==> src/rtl/voice_mix_scheduler.sv <==
// Shares one amplitude modulator across NUM_VOICES voices: snapshot on sample_tick,
// issue one voice per cycle, accumulate products, emit one saturated mixed sample.
module voice_mix_scheduler #(
  parameter int NUM_VOICES     = 4,
  parameter int DATA_BITS      = 12,
  parameter int AMPLITUDE_BITS = 8
) (
  input  logic                                 clk,
  input  logic                                 reset,
  input  logic                                 sample_tick,
  input  logic [NUM_VOICES*DATA_BITS-1:0]      voice_din,
  input  logic [NUM_VOICES*AMPLITUDE_BITS-1:0] voice_amp,
  input  logic [NUM_VOICES-1:0]                voice_enable,
  output logic [DATA_BITS-1:0]                 mod_din,
  output logic [AMPLITUDE_BITS-1:0]            mod_amp,
  input  logic [DATA_BITS-1:0]                 mod_dout,
  output logic [DATA_BITS-1:0]                 mix_out,
  output logic                                 mix_valid,
  output logic                                 busy,
  output logic                                 overrun,
  output logic [1:0]                           state_dbg
);

  // Handshake: sample_tick is a one-cycle request honoured only in IDLE (no ready
  // back-pressure; a tick seen while busy is dropped and flagged in overrun).
  // mix_valid is a one-cycle pulse; mix_out is stable until the next pulse.

  localparam int ACC_W = DATA_BITS + $clog2(NUM_VOICES) + 1;
  localparam int IDX_W = (NUM_VOICES > 1) ? $clog2(NUM_VOICES) : 1;
  localparam logic [IDX_W-1:0] LAST_IDX = IDX_W'(NUM_VOICES - 1);
  localparam logic signed [ACC_W-1:0] MAX_V = ACC_W'((2 ** (DATA_BITS - 1)) - 1);
  localparam logic signed [ACC_W-1:0] MIN_V = ACC_W'(-(2 ** (DATA_BITS - 1)));

  typedef enum logic [1:0] {
    IDLE   = 2'd0,
    ISSUE  = 2'd1,
    DRAIN  = 2'd2,
    OUTPUT = 2'd3
  } state_t;

  state_t                              state, state_nxt;
  logic [IDX_W-1:0]                    idx, idx_nxt;
  logic [NUM_VOICES*DATA_BITS-1:0]     snap_din;
  logic [NUM_VOICES*AMPLITUDE_BITS-1:0] snap_amp;
  logic [NUM_VOICES-1:0]               snap_en;
  logic signed [ACC_W-1:0]             acc;
  logic                                issue_valid, issue_valid_d;
  logic                                load_snap, acc_clear, emit, overrun_set;
  logic [DATA_BITS-1:0]                mod_din_nxt;
  logic [AMPLITUDE_BITS-1:0]           mod_amp_nxt;
  logic [DATA_BITS-1:0]                sat_val;
  int                                  sel;

  // Voice 0 is loaded into the modulator registers on the accepting edge so that
  // each ISSUE cycle already presents its voice and the last product lands in DRAIN.
  always_comb begin
    state_nxt   = state;
    idx_nxt     = idx;
    load_snap   = 1'b0;
    acc_clear   = 1'b0;
    emit        = 1'b0;
    issue_valid = 1'b0;
    mod_din_nxt = '0;
    mod_amp_nxt = '0;
    sel         = int'(idx) + 1;
    overrun_set = sample_tick && (state != IDLE);
    case (state)
      IDLE: begin
        if (sample_tick) begin
          state_nxt   = ISSUE;
          load_snap   = 1'b1;
          acc_clear   = 1'b1;
          idx_nxt     = '0;
          mod_din_nxt = voice_din[DATA_BITS-1:0];
          mod_amp_nxt = voice_enable[0] ? voice_amp[AMPLITUDE_BITS-1:0] : '0;
        end
      end
      ISSUE: begin
        issue_valid = 1'b1;
        if (idx == LAST_IDX) begin
          state_nxt = DRAIN;
        end else begin
          idx_nxt     = idx + 1'b1;
          mod_din_nxt = snap_din[sel*DATA_BITS +: DATA_BITS];
          mod_amp_nxt = snap_en[sel] ? snap_amp[sel*AMPLITUDE_BITS +: AMPLITUDE_BITS] : '0;
        end
      end
      DRAIN: begin
        state_nxt = OUTPUT;
      end
      OUTPUT: begin
        emit      = 1'b1;
        state_nxt = IDLE;
      end
      default: begin
        state_nxt = IDLE;
      end
    endcase
  end

  always_comb begin
    sat_val = acc[DATA_BITS-1:0];
    if (acc > MAX_V) begin
      sat_val = MAX_V[DATA_BITS-1:0];
    end else if (acc < MIN_V) begin
      sat_val = MIN_V[DATA_BITS-1:0];
    end
  end

  always_ff @(posedge clk) begin
    if (reset) begin
      state         <= IDLE;
      idx           <= '0;
      snap_din      <= '0;
      snap_amp      <= '0;
      snap_en       <= '0;
      acc           <= '0;
      issue_valid_d <= 1'b0;
      mod_din       <= '0;
      mod_amp       <= '0;
      mix_out       <= '0;
      mix_valid     <= 1'b0;
      overrun       <= 1'b0;
    end else begin
      state         <= state_nxt;
      idx           <= idx_nxt;
      issue_valid_d <= issue_valid;
      mod_din       <= mod_din_nxt;
      mod_amp       <= mod_amp_nxt;
      mix_valid     <= emit;
      if (load_snap) begin
        snap_din <= voice_din;
        snap_amp <= voice_amp;
        snap_en  <= voice_enable;
      end
      if (acc_clear) begin
        acc <= '0;
      end else if (issue_valid_d) begin
        acc <= acc + {{(ACC_W-DATA_BITS){mod_dout[DATA_BITS-1]}}, mod_dout};
      end
      if (emit) begin
        mix_out <= sat_val;
      end
      if (overrun_set) begin
        overrun <= 1'b1;
      end
    end
  end

  assign busy      = (state != IDLE);
  assign state_dbg = state;

endmodule
==> config.mk <==
export PLATFORM = ihp-sg13g2
export DESIGN_NAME = voice_mix_scheduler
export DESIGN_NICKNAME = d
export VERILOG_FILES = /design/src/rtl/voice_mix_scheduler.sv
export SDC_FILE = /design/constraint.sdc
export NUM_CORES = 1
export LEC_CHECK = 0
export BUFFER_PORTS_ARGS = -buffer_cell sg13g2_buf_4
export CAP_MARGIN = 0
export CORE_MARGIN = 35
export CORE_UTILIZATION = 48
export DETAILED_ROUTE_END_ITERATION = 10
export PLACE_DENSITY_LB_ADDON = 0.12
export SLEW_MARGIN = 10
export SYNTH_ARGS = -nofsm -noshare
export SYNTH_HDL_FRONTEND = slang
export SYNTH_SLANG_ARGS = --single-unit
==> constraint.sdc <==
create_clock -name clk -period 3.55 [get_ports clk]
set_input_delay 0.8875 -clock clk [delete_from_list [all_inputs] [get_ports clk]]
set_output_delay 0.8875 -clock clk [all_outputs]
set_load 0.05 [all_outputs]
### After elaboration in Yosys (flattened, before gate mapping)

Index checks and enable logic that the tools add are counted.
W data, S select, Z words.

| storage, ports and cells | value |
|---|---|
| register bits | 138 |
| bits of input ports | 99 |
| output and inout bits | 37 |
| logic and storage cells | 58 |

| cells by class | value |
|---|---|
| add/subtract/negate cells | 3 |
| multiply operators | 1 |
| $lt $le $gt $ge | 3 |
| eq/ne operators | 7 |
| shifts and indexed selects | 2 |
| mux-type cells | 23 |
| reduce and logical (&&, ||, !) cells | 7 |

Operator list:

| kind | count |
|---|---|
| $mux W12 | 4 |
| $shiftx A48 B8 Y12 | 1 |
| $mux W8 | 4 |
| $shiftx A32 B7 Y8 | 1 |
| $pmux W12 S2 | 1 |
| $pmux W8 S2 | 1 |
| $add A15 B15 Y15 | 1 |
| $gt A15 B12 Y1 const B | 1 |
| $lt A15 B12 Y1 const B | 1 |
| $mux W2 | 4 |
| $pmux W2 S4 | 1 |
| $eq A2 B2 Y1 const B | 3 |
| $mux W1 | 6 |
| $ne A2 B2 Y1 const B | 3 |
| $mul A3 B2 Y5 const B | 1 |
| $pmux W2 S2 | 1 |
| $reduce_bool A2 Y1 | 2 |
| $add A2 B1 Y3 const B | 1 |
| $lt A3 B3 Y1 const B | 1 |
| $reduce_and A3 Y1 | 1 |
| $add A2 B1 Y2 const B | 1 |
| $bmux W1 S2 | 1 |
| $eq A2 B1 Y1 const B | 1 |
| $logic_not A2 Y1 | 1 |
| 3 further kinds | 3 |

### Depth between registers and ports, before layout

Gate-level depths: netlist (run 1).

| logic depth | value |
|---|---|
| word-level depth | 7 |
| mapped depth | 10 |
| depth with buffers taken out | 9 |

### Worst setup path before layout (run 1)

No wires, ideal clock.

| timing | value |
|---|---|
| kind | input port to flip-flop |
| start | input mod_dout[1] |
| end | register acc[12] |
| library setup time | 0.118 ns |
| arrival | 2.076 ns |
| required time | 3.432 ns |
| setup slack | 1.356 ns |
| cell stages on the path | 9 |
| buffers on the path | 0 |
| cells stage by stage | a22oi_1 > or3_2 > a21o_2 > nand3_1 > a22oi_1 > o21ai_1 > mux2_2 > a21oi_2 > nand2b_1 |

| on the way | value |
|---|---|
| longest elaborated chain between the ends | 1 |

Ends and longest elaborated chain:

| what | line | text |
|---|---|---|
| start: declaration | 16 | `input logic [DATA_BITS-1:0] mod_dout,` |
| $add A15 B15 Y15 | 139 | `acc <= acc + {{(ACC_W-DATA_BITS){mod_dout[DATA_BITS-1]}}, mod_dout};` |
| end signal: assignment | 139 |  |
| end: declaration | 46 | `logic signed [ACC_W-1:0] acc;` |

Every way passes these cells.
A chain may end at the register's enable or synchronous reset.

### Worst setup path in the final report (run 1)

Same ends and word-level chain as after synthesis.

==> results of run 1 <==
[logic make-up after synthesis]
family,after synthesis,share of synthesized area (%)
AOI/OAI and AO/OA,166,14.8
xor gates and xnor gates,20,2.73
buffers and inverters,57,4.21
DFF,118,54.3
muxes,6,1.24
other,1,0.0681
and+or+nand+nor,314,22.7
[registers in the layout, indices dropped and copies added (netlist names), 2 cells and up]
register and count:
mix_out 12, mod_din 12, snap_din 36, snap_amp 24, mod_amp 8, snap_en 4
acc 15, state_dbg 2, idx 2
[cell type report]
type                       count  share of cell area, %
tie                          118                   5.70
clock inverter                10                  0.363
multi-input combinational    506                   29.4
sequential                   118                   38.5
clock buffer                  49                   10.0
timing repair buffer         192                   15.8
inverter                       5                  0.181
[worst max-delay path: stages]
cell,delay (ns)
buf_4,0.07
a22oi_1,0.08
or3_2,0.21
a21o_2,0.16
nand3_1,0.06
a22oi_1,0.17
o21ai_1,0.33
mux2_2,0.26
a21oi_2,0.07
nand2b_1,0.07
[layout by cell type, fill, tap and decap left out, drive strengths merged, types with 4 or more instances in the layout]
cell type and instances:
buf 241, nand2b 7, inv 15, dfrbpq 118
nor3 6, a21oi 99, nand2 184, nor2 67
mux2 5, and2 7, nor2b 27, xnor2 4
a22oi 24, xor2 16, o21ai 39, tiehi 118
nand3 10
[worst max-delay path by stage]
stage / slack [ns] / to / startpoint / cells after the start
after floorplan: 1.36 / acc[12]$_SDFFE_PP0P_ / mod_dout[1] / 9
after global placement: 1.09 / acc[12]$_SDFFE_PP0P_ / mod_dout[1] / 10
after detailed placement: 1.06 / acc[12]$_SDFFE_PP0P_ / mod_dout[1] / 10
after CTS: 1.44 / acc[12]$_SDFFE_PP0P_ / mod_dout[1] / 10
after global routing: 1.34 / acc[11]$_SDFFE_PP0P_ / mod_dout[1] / 10
final: 1.43 / acc[12]$_SDFFE_PP0P_ / mod_dout[1] / 10
[per-layer routing]
metal,global-route usage (%),up-vias
Metal5,0,-
Metal4,0.0269,4
Metal3,11.6,130
Metal2,17.3,2273
Metal1,-,2857
[report_power, final]
part | internal [mW] | switching [mW]
Clock | 1.34 | 0.521
Combinational | 0.125 | 0.164
Sequential | 1.88 | 0.0229
Total | 3.34 | 0.708
[metrics by stage]
| step | hold slack (ns) | utilization, % | worst slack, ns |
|---|---|---|---|
| 5_1_grt | 0.298 | 70.2 | 1.34 |
| 4_1_cts | 0.284 | 70.2 | 1.44 |
| 6_report | 0.282 | 70.2 | 1.43 |
| 3_3_place_gp | 0.275 | 62.9 | 1.09 |
| 3_5_place_dp | 0.277 | 62.9 | 1.06 |
| 2_1_floorplan | 0.276 | - | 1.36 |
==> summary.md, run 1 <==
| Metric | Value |
|---|---|
| Worst IR drop on VDD | 3.25 mV |
| Max cap viols | 0 |
| Top Ports | between 100 and 150 |
| H-tree Lvls | 5 |
| # diodes | 0 |
| Cells after Synth | between 600 and 700 |
| Post-route ant nets | 0 |
| Clock buffer count from CTS | 49 |
| Setup crit end kind | flip-flop |
| Starting Density | between 40% and 50% |
| DRC viols | 0 |
| Clock tree buffer depth | 3 |
| Die Span Y | about 220 microns |
| Cell variety after synth | 32 |
| Final WL | 25.3 mm |
| Largest net degree at the start of global routing | 17 |
| HPWL Detailed | 20.7 mm |
| Post-CTS Setup Repair Bufs | 0 |
| Critical Path Source Type | primary input |
| Top-count cell post-synth | nand2_1 |
| PortBufs | 135 |
| Total Power | 4.05 mW |
| Wl on Metal2 | 13.0 mm |
| Period utilization | around 60% |
| Worst hold path type | reg -> reg |
| Register area share after synthesis | around 54% |
| Hold buffer count at cts | 0 |
| Initial drt markers | 255 |
| Fill count | 993 |
| Primary FF master, synth | dfrbpq_1 |
| Leading post-synthesis cells by cell area | dfrbpq_1 (54%), nand2_1 (13%), a21oi_1 (8.3%) |
| Design Area, Final | 15000 sq um |
| Via density | 5.27 |
| Register clock-pin slew on the reported worst setup and hold paths | 0.02 ns |
| Hold path start | mix_out[6]$_SDFFE_PP0P_ |
| Metal3 WL | 11.5 mm |
| Layout cell share with drive strength beyond 1 | 19.3% |
| DR WL/cell | 25.4 microns |
| Initial antenna violation count | 0 |
| Setup Viol. Count Final | 0 |
| Hold Path End | mix_out[6]$_SDFFE_PP0P_ |
| Reg2Reg Depth | 9 |
| Worst-Margin Slew | 0.320 ns |
| Post-place instance area | 13500 sq um |
| Final Slew Violations | 0 |
| Global-route wire length before repair | 38.6 mm |
| Clock sink count | around 120 |
| Most instantiated cells after synthesis | nand2_1 (184), dfrbpq_1 (118), a21oi_1 (97) |
| Reg2reg start | acc[1]$_SDFFE_PP0P_ |
| R2r setup slk | 1.79 ns |
| Critical R2R Capture | acc[12]$_SDFFE_PP0P_ |
| Slew headroom | 87.2% |
| Area of the multi-input gates | roughly 4400 sq um |
| CTS tree | done |
| Req. time, crit path | 3.80 ns |
| Grt ovf | 0 |
| Pins over their fanout limit | 1 |
| Tap cells | 0 |
| DR WL Metal4 | ~750 microns |
| Vias | between 5000 and 6000 |
| Post-Syn Area | 10700 sq um |
| Status | complete, but fails checks |
| Cells after DPL | 939 |
| GP Congestion | 0.570 |
| RSZ-0062 raised after global routing | false |
| Top routing layer used | Metal5 |
| Critical path class | in -> reg |
| Register Area | 5780 sq um |
| Synth Warn # | 1 |
| Clock root buffer | buf_8 |
| Crit-path max FO | 4 |
| Area Growth Syn to Fin | 40.9% |
| WP data arrival | between 2 and 2.5 ns |
| Area share of the largest cell type after synthesis | 54.3% |
| Power per standard cell area | roughly 270 nW/um^2 |
| GRT Total Usage | 7.08% |
| Violated checks | max-fanout violations |
| Post-CTS sizing | 0 |
| Fmax | 472 MHz |
| Vias in the first global route | 5572 |
| Die X | 219 microns |
| Yosys reg bits | approximately 120 |
| Final Skew | 0.00447 ns |
| CORE AREA | around 21000 sq um |
| Worst hold path cell count | 2 |
| Largest area contributor in the netlist | dfrbpq_1 |
| Leakage | slightly above 500 nW |
| Final setup TNS | 0 ns |
| Syn Area/Cell | 15.6 sq um |
| Hold Violations, Final | 0 |
| Die ar. | 47900 sq um |
| Nets | 1089 |
| Final std cells w/o fill | approximately 1000 |
| TritonRoute pass-1 iters | 4 |
| Clock latency on the worst-skew pair | 0.37 ns |
| Minimum clock period after layout | ~2.1 ns |
| Placement row count | 38 |
No activity file was read; power rests on OpenSTA's default activity.
==> inputs of run 2 (changes only) <==
--- a/config.mk
+++ b/config.mk
@@ -5,6 +5,7 @@
 export SDC_FILE = /design/constraint.sdc
 export NUM_CORES = 1
 export LEC_CHECK = 0
+export ABC_AREA = 1
 export BUFFER_PORTS_ARGS = -buffer_cell sg13g2_buf_4
 export CAP_MARGIN = 0
 export CORE_MARGIN = 35
==> constraint.sdc (replaced) <==
create_clock -name clk -period 1.95 [get_ports clk]
set_input_delay 0.4875 -clock clk [delete_from_list [all_inputs] [get_ports clk]]
set_output_delay 0.4875 -clock clk [all_outputs]
set_load 0.05 [all_outputs]
==> summary.md, run 2 <==
| Metric | Value |
|---|---|
| Status | complete, but fails checks |
| Violated checks | max-fanout violations |
| Worst-Margin Slew | 0.406 ns (+0.0866 ns) |
| Initial drt markers | 259 (+1.6%) |
| Via density | 5.16 (-2.2%) |
| Largest net degree at the start of global routing | 17 (unchanged) |
| DR WL Metal4 | 549 microns (-27%) |
| Largest regs | snap_din (36), snap_amp (24), acc (15) |
| Die ar. | 47900 sq um (-0.16%) |
| Wl on Metal2 | 14.0 mm (+7.9%) |
| Clock root buffer | buf_8 |
| Pins over their fanout limit | 1 (unchanged) |
| Clock tree buffer depth | 3 (unchanged) |
| Post-route ant nets | 0 (unchanged) |
| Hold Violations, Final | 0 (unchanged) |
| GRT Total Usage | 6.99% (-0.095 points) |
| Register area share after synthesis | 54.4% (+0.13 points) |
| Commonest non-fill, non-tap cell in the layout | nand2_1 |
| Total Power | 7.75 mW (+91%) |
| Critical path class | reg -> reg |
| Max cap viols | 0 (unchanged) |
| Top-count cell post-synth | nand2_1 |
| DR WL/cell | 24.0 microns (-5.3%) |
| Register clock-pin slew on the reported worst setup and hold paths | 0.02 ns (about the same) |
| Fill count | 1018 (+2.5%) |
| Leading post-synthesis cells by cell area | dfrbpq_1 (54%), nand2_1 (9.5%), a21oi_1 (9.3%) |
| Clock sink count | 118 (unchanged) |
| Leakage | 508 nW (-1.0%) |
| Clock buffer count from CTS | 49 (unchanged) |
| Power per standard cell area | 515 nW/um^2 (+91%) |
| Hold path start | reset |
| Post-Syn Area | 10600 sq um (-0.24%) |
| DRC viols | 0 (unchanged) |
| CP peak stage delay | 0.21 ns (-0.12 ns) |
| Setup Viol. Count Final | 0 (unchanged) |
| Global-route wire length before repair | 37.9 mm (-1.9%) |
| Top routing layer used | Metal4 |
| Slew headroom | 83.8% (-3.5 points) |
| CTS tree | done |
| Critical Path Source | acc[0]$_SDFFE_PP0P_ |
| Post-CTS Setup Repair Bufs | 0 (unchanged) |
| Cells after Synth | 717 (+5.1%) |
| Grt ovf | 0 (unchanged) |
| Worst hold path type | in -> reg |
| Vias in the first global route | 5529 (-0.77%) |
| Crit-path max FO | 3 (-1) |
| Yosys reg bits | 118 (unchanged) |
| Largest register FFs | 36 (unchanged) |
| Minimum clock period after layout | 1.57 ns |
| CP max stage cell | dfrbpq_1 |
| PortBufs | 135 (unchanged) |
| Final Slew Violations | 0 (unchanged) |
| WP data arrival | 1.82 ns (-0.55 ns) |
| Syn Area/Cell | 14.8 sq um (-5.1%) |
| Reg2reg start | acc[0]$_SDFFE_PP0P_ |
| Largest area contributor in the netlist | dfrbpq_1 |
| # diodes | 0 (unchanged) |
| Die X | 219 microns (about the same) |
| Initial antenna violation count | 0 (unchanged) |
| Critical-path cell list | nand2_2 -> o21ai_1 -> nand2_2 -> nand2_2 -> nand2_2 -> nand2_2 -> nand2_2 -> nand2b_2 -> nand3_1 -> nand2b_2 -> nand3_1 -> nand2_2 -> nand2_2 -> nand3_1 -> nand3_1 -> nand2_1 -> nand2_2 -> nor2_2 |
| Cell variety after synth | 23 (-28%) |
| Placement row count | 38 (unchanged) |
| Clock latency on the worst-skew pair | 0.37 ns (about the same) |
| Metal3 WL | 10.3 mm (-11%) |
| Tap cells | 0 (unchanged) |
| Req. time, crit path | 2.20 ns (-1.60 ns) |
| Most instantiated cells after synthesis | nand2_1 (139), dfrbpq_1 (118), a21oi_1 (109) |
| Post-CTS sizing | 0 (unchanged) |
| Fmax | around 640 MHz |
| Place WS | 0.0468 ns (-1.01 ns) |
| Starting Density | 49.9% (about the same) |
| Final WL | 24.9 mm (-1.6%) |
| Period utilization | 80.4% |
| Commonest cells after routing, fill and taps aside | nand2_1 (139), buf_4 (136), dfrbpq_1 (118), tiehi (118) |
| Die Span Y | 219 microns (about the same) |
| Synth Warn # | 1 (unchanged) |
| Primary FF master, synth | dfrbpq_1 |
| Setup crit end kind | flip-flop |
| RSZ-0062 raised after global routing | false |
| Top Ports | 136 (unchanged) |
| Final setup TNS | 0 ns (unchanged) |
| Area Growth Syn to Fin | 41.6% |
| Reg with most FFs | snap_din |
| CORE AREA | 21300 sq um (-0.32%) |
| Worst IR drop on VDD | 16.6 mV (+410%) |
| Layout cell share with drive strength beyond 1 | 20.2% (+0.84 points) |
| Final worst slack | 0.383 ns (-1.05 ns) |
| Nets | 1127 (+3.5%) |
| Hold buffer count at cts | 0 (unchanged) |
| Final Skew | 0.00881 ns (+0.00434 ns) |
| Vias | 5344 (+1.5%) |
| H-tree Lvls | 5 (unchanged) |
| Area share of the largest cell type after synthesis | 54.4% (+0.13 points) |
| HPWL Detailed | 20.2 mm (-2.4%) |
| Cell mode on critical path | nand2_2 |
| GP Congestion | 0.523 (-8.2%) |
| Critical Path Source Type | flip-flop |
| TritonRoute pass-1 iters | 4 (unchanged) |
-- run 2: worst max-delay path: cells and delay by family (launching register included) --
family / cells / cell delay (ns)
AND/OR/NAND/NOR: 17 / 1.05
flip-flops: 1 / 0.21
AO/OA/AOI/OAI: 1 / 0.18
-- run 2: area by class of cell --
cell class                      instances  area, sq um  area share [%]
Sequential cell                       118         5780            38.4
Multi-Input combinational cell        456         3970            26.4
Timing Repair Buffer                  186         2340            15.6
Clock buffer                           49         1500            9.99
Tie cell                              118          856            5.69
Inverter                               99          539            3.58
Clock inverter                         10         54.4           0.362
-- run 2: cell families (layout without fill, tap and decap cells) --
group | after synthesis | count (layout) | share of synthesized area (%)
and+or+nand+nor | 228 | 228 | 17.2
AOI/OAI and AO/OA | 214 | 214 | 18.3
buffers and inverters | 142 | 344 | 8.16
DFF | 118 | 118 | 54.4
xor gates and xnor gates | 14 | 14 | 1.91
other | 1 | 118 | 0.0683
-- run 2: final timing paths --
path                                to  slack (ns)  cells after the start
min reg2reg  snap_din[31]$_SDFFE_PP0P_        0.28                      2
max reg2reg       acc[14]$_SDFFE_PP0P_        0.38                     18
max               acc[14]$_SDFFE_PP0P_        0.38                     18
min          state_dbg[0]$_SDFFE_PP0P_        0.28                      2
-- run 2: metal layers --
| metal | up-vias | GRT usage, % |
|---|---|---|
| Metal4 | 0 | 0.107 |
| Metal1 | 2909 | - |
| Metal5 | - | 0 |
| Metal2 | 2324 | 18.1 |
| Metal3 | 111 | 10.5 |
-- run 2: where the power goes --
group	internal, mW	switching (mW)	total [mW]
combinational	0.291	0.443	0.735
sequential	3.54	0.0740	3.61
clock	2.44	0.958	3.40
-- run 2: per-stage QoR --
step / std cells / utilization [%] / instance area (sq um) / hold WS [ns]
2_1_floorplan: 834 / - / 11500 / 0.266
3_3_place_gp: 977 / 63.3 / 13500 / 0.276
3_5_place_dp: 977 / 63.3 / 13500 / 0.280
5_1_grt: 1036 / 70.6 / 15100 / 0.266
4_1_cts: 1036 / 70.6 / 15100 / 0.269
6_report: 1036 / 70.6 / 15100 / 0.281
==> inputs of run 3 (changes only) <==
==> constraint.sdc (replaced) <==
create_clock -name clk -period 1.5 [get_ports clk]
set_input_delay 0.375 -clock clk [delete_from_list [all_inputs] [get_ports clk]]
set_output_delay 0.375 -clock clk [all_outputs]
set_load 0.05 [all_outputs]
==> summary.md, run 3 (synthesis gave the netlist of run 2 again) <==
| Metric | Value |
|---|---|
| Status | complete, but fails checks |
| Violated checks | max-fanout violations |
| Clock latency on the worst-skew pair | 0.36 ns (about the same) |
| Starting Density | 49.9% (unchanged) |
| CTS tree | done |
| Post-route ant nets | 0 (unchanged) |
| Minimum clock period after layout | 1.43 ns (-0.142 ns) |
| DRC viols | 0 (unchanged) |
| Vias | 5492 (+2.8%) |
| Nets | 1163 (+3.2%) |
| Die Span Y | 219 microns (unchanged) |
| # diodes | 0 (unchanged) |
| Critical R2R Capture | acc[13]$_SDFFE_PP0P_ |
| Hold path start | reset |
| Fmax | 701 MHz (+9.9%) |
| H-tree Lvls | 5 (unchanged) |
| Clock tree buffer depth | 3 (unchanged) |
| Largest register FFs | 36 (unchanged) |
| Layout cell share with drive strength beyond 1 | 20.0% (-0.21 points) |
| Worst hold path type | in -> reg |
| DR WL/cell | 23.7 microns (-1.5%) |
| Critical path class | reg -> reg |
| GP Congestion | 0.527 (+0.77%) |
| PortBufs | 135 (unchanged) |
| Hold Path End | state_dbg[0]$_SDFFE_PP0P_ |
| Tap cells | 0 (unchanged) |
| Final Slew Violations | 0 (unchanged) |
| Initial antenna violation count | 0 (unchanged) |
| Largest regs | snap_din (36), snap_amp (24), acc (15) |
| Reg2Reg Depth | 19 (+1) |
| Max cap viols | 0 (unchanged) |
| Top Ports | 136 (unchanged) |
| Final Skew | 0.00627 ns (-0.00254 ns) |
| Largest net degree at the start of global routing | 17 (unchanged) |
| Worst hold path cell count | 2 (unchanged) |
| Fin util | 72.0% (+1.3 points) |
| Global-route wire length before repair | 38.4 mm (+1.2%) |
| Commonest cells after routing, fill and taps aside | nand2_1 (137), buf_4 (137), tiehi (118) |
| Critical Path Source Type | flip-flop |
| CORE AREA | 21300 sq um (unchanged) |
| Reg2reg start | acc[1]$_SDFFE_PP0P_ |
| RSZ-0062 raised after global routing | true |
| Slew headroom | 88.5% (+4.7 points) |
| Setup Viol. Count Final | 0 (unchanged) |
| WP data arrival | 1.67 ns (-0.15 ns) |
| Pins over their fanout limit | 1 (unchanged) |
| HPWL Detailed | 20.7 mm (+2.1%) |
| Vias in the first global route | 5563 (+0.61%) |
| Crit-path max FO | 4 (+1) |
| Die ar. | 47900 sq um (unchanged) |
| Period utilization | 95.0% (+15 points) |
| Hold buffer count at cts | 0 (unchanged) |
| Register clock-pin slew on the reported worst setup and hold paths | 0.02 ns (about the same) |
| Min Hold Slack | 0.174 ns (-0.107 ns) |
| Placement row count | 38 (unchanged) |
| Worst-Margin Slew | 0.289 ns (-0.117 ns) |
| Leakage | 489 nW (-3.9%) |
| Hold Violations, Final | 0 (unchanged) |
| Grt ovf | 0 (unchanged) |
| TritonRoute pass-1 iters | 4 (unchanged) |
| R2r setup slk | 0.07 ns (-0.31 ns) |
| Power per standard cell area | 658 nW/um^2 (+28%) |
| GRT Total Usage | 7.02% (+0.030 points) |
| Initial drt markers | 225 (-13%) |
| Reg with most FFs | snap_din |
| Via density | 5.12 (-0.68%) |
| Clock root buffer | buf_8 |
| Setup crit end kind | flip-flop |
| Worst IR drop on VDD | 15.3 mV (-7.7%) |
| Final WL | 25.4 mm (+1.9%) |
| Clock sink count | 118 (unchanged) |
| Die X | 219 microns (unchanged) |
| Clock buffer count from CTS | 49 (unchanged) |
| Area Growth Syn to Fin | 44.3% |
| Req. time, crit path | 1.74 ns (-0.46 ns) |
-- run 3: changes by cell type in the layout (fill, tap and decap cells not counted), sizes merged --
cell / before / now
buf: 235 / 271
-- run 3: per-stage QoR --
stage	std cells	setup TNS, ns	worst slack [ns]	power (mW)	area [sq um]
global placement	1006	-0.434	-0.139	5.67	13700
finish	1072	0	0.0744	10.1	15300
floorplan	834	-0.0776	-0.0388	5.28	11500
CTS	1065	0	0.0436	10.1	15300
detailed placement	1006	-0.672	-0.178	5.70	13700
global route	1072	-0.121	-0.0676	10.4	15300
-- run 3: routing by layer --
layer	up-vias	track usage, %	share of wire [%]	wire, microns
Metal2	2402	18.0	56	14200
Metal3	104	10.8	42	10600
Metal4	0	0	2.0	504
Metal5	-	0	0	0
Metal1	2986	-	-	-
-- run 3: what timing repair did --
item / in CTS / in global routing
setup endpoints to repair: 0 / 4
resized for setup: 0 / 3
endpoints found under the hold margin: 0 / 0
setup buffers: 0 / 7
-- run 3: worst max path at each step --
stage	startpoint	end	slack (ns)
after detailed placement	mod_dout[0]	acc[13]$_SDFFE_PP0P_	-0.18
after CTS	acc[1]$_SDFFE_PP0P_	acc[13]$_SDFFE_PP0P_	0.04
final	acc[1]$_SDFFE_PP0P_	acc[13]$_SDFFE_PP0P_	0.07
after global placement	mod_dout[0]	acc[14]$_SDFFE_PP0P_	-0.14
after floorplan	mod_dout[0]	acc[14]$_SDFFE_PP0P_	-0.04
after global routing	acc[1]$_SDFFE_PP0P_	acc[14]$_SDFFE_PP0P_	-0.07
-- run 3: cell type report --
cell class | instances | area (sq um)
inverters | 99 | 539
fillers | 1008 | 5970
flip-flops and latches | 118 | 5780
tie cells | 118 | 856
repair buffers | 222 | 2610
clock inverters | 10 | 54.4
multi-input cells | 456 | 3980
clock buffers | 49 | 1500
-- run 3: critical path, cell delays in order (launching register included) --
cell	delay [ns]
dfrbpq_2	0.21
nor2_2	0.04
o21ai_1	0.12
nand2_2	0.07
nand2_2	0.04
nand2_2	0.05
nand2_2	0.05
nand2_2	0.05
nand2_2	0.04
nand2_2	0.05
nand2_2	0.04
nand3_1	0.10
nand2_1	0.07
nand3_1	0.09
nand2_2	0.06
nand2_2	0.05
nand2_1	0.04
nand2_1	0.06
nand2_1	0.04
a21oi_1	0.05
-- run 3: where the power goes --
group	switching [mW]	total (mW)	internal (mW)
combinational	0.593	0.992	0.399
clock	1.22	4.40	3.17
sequential	0.0947	4.70	4.60
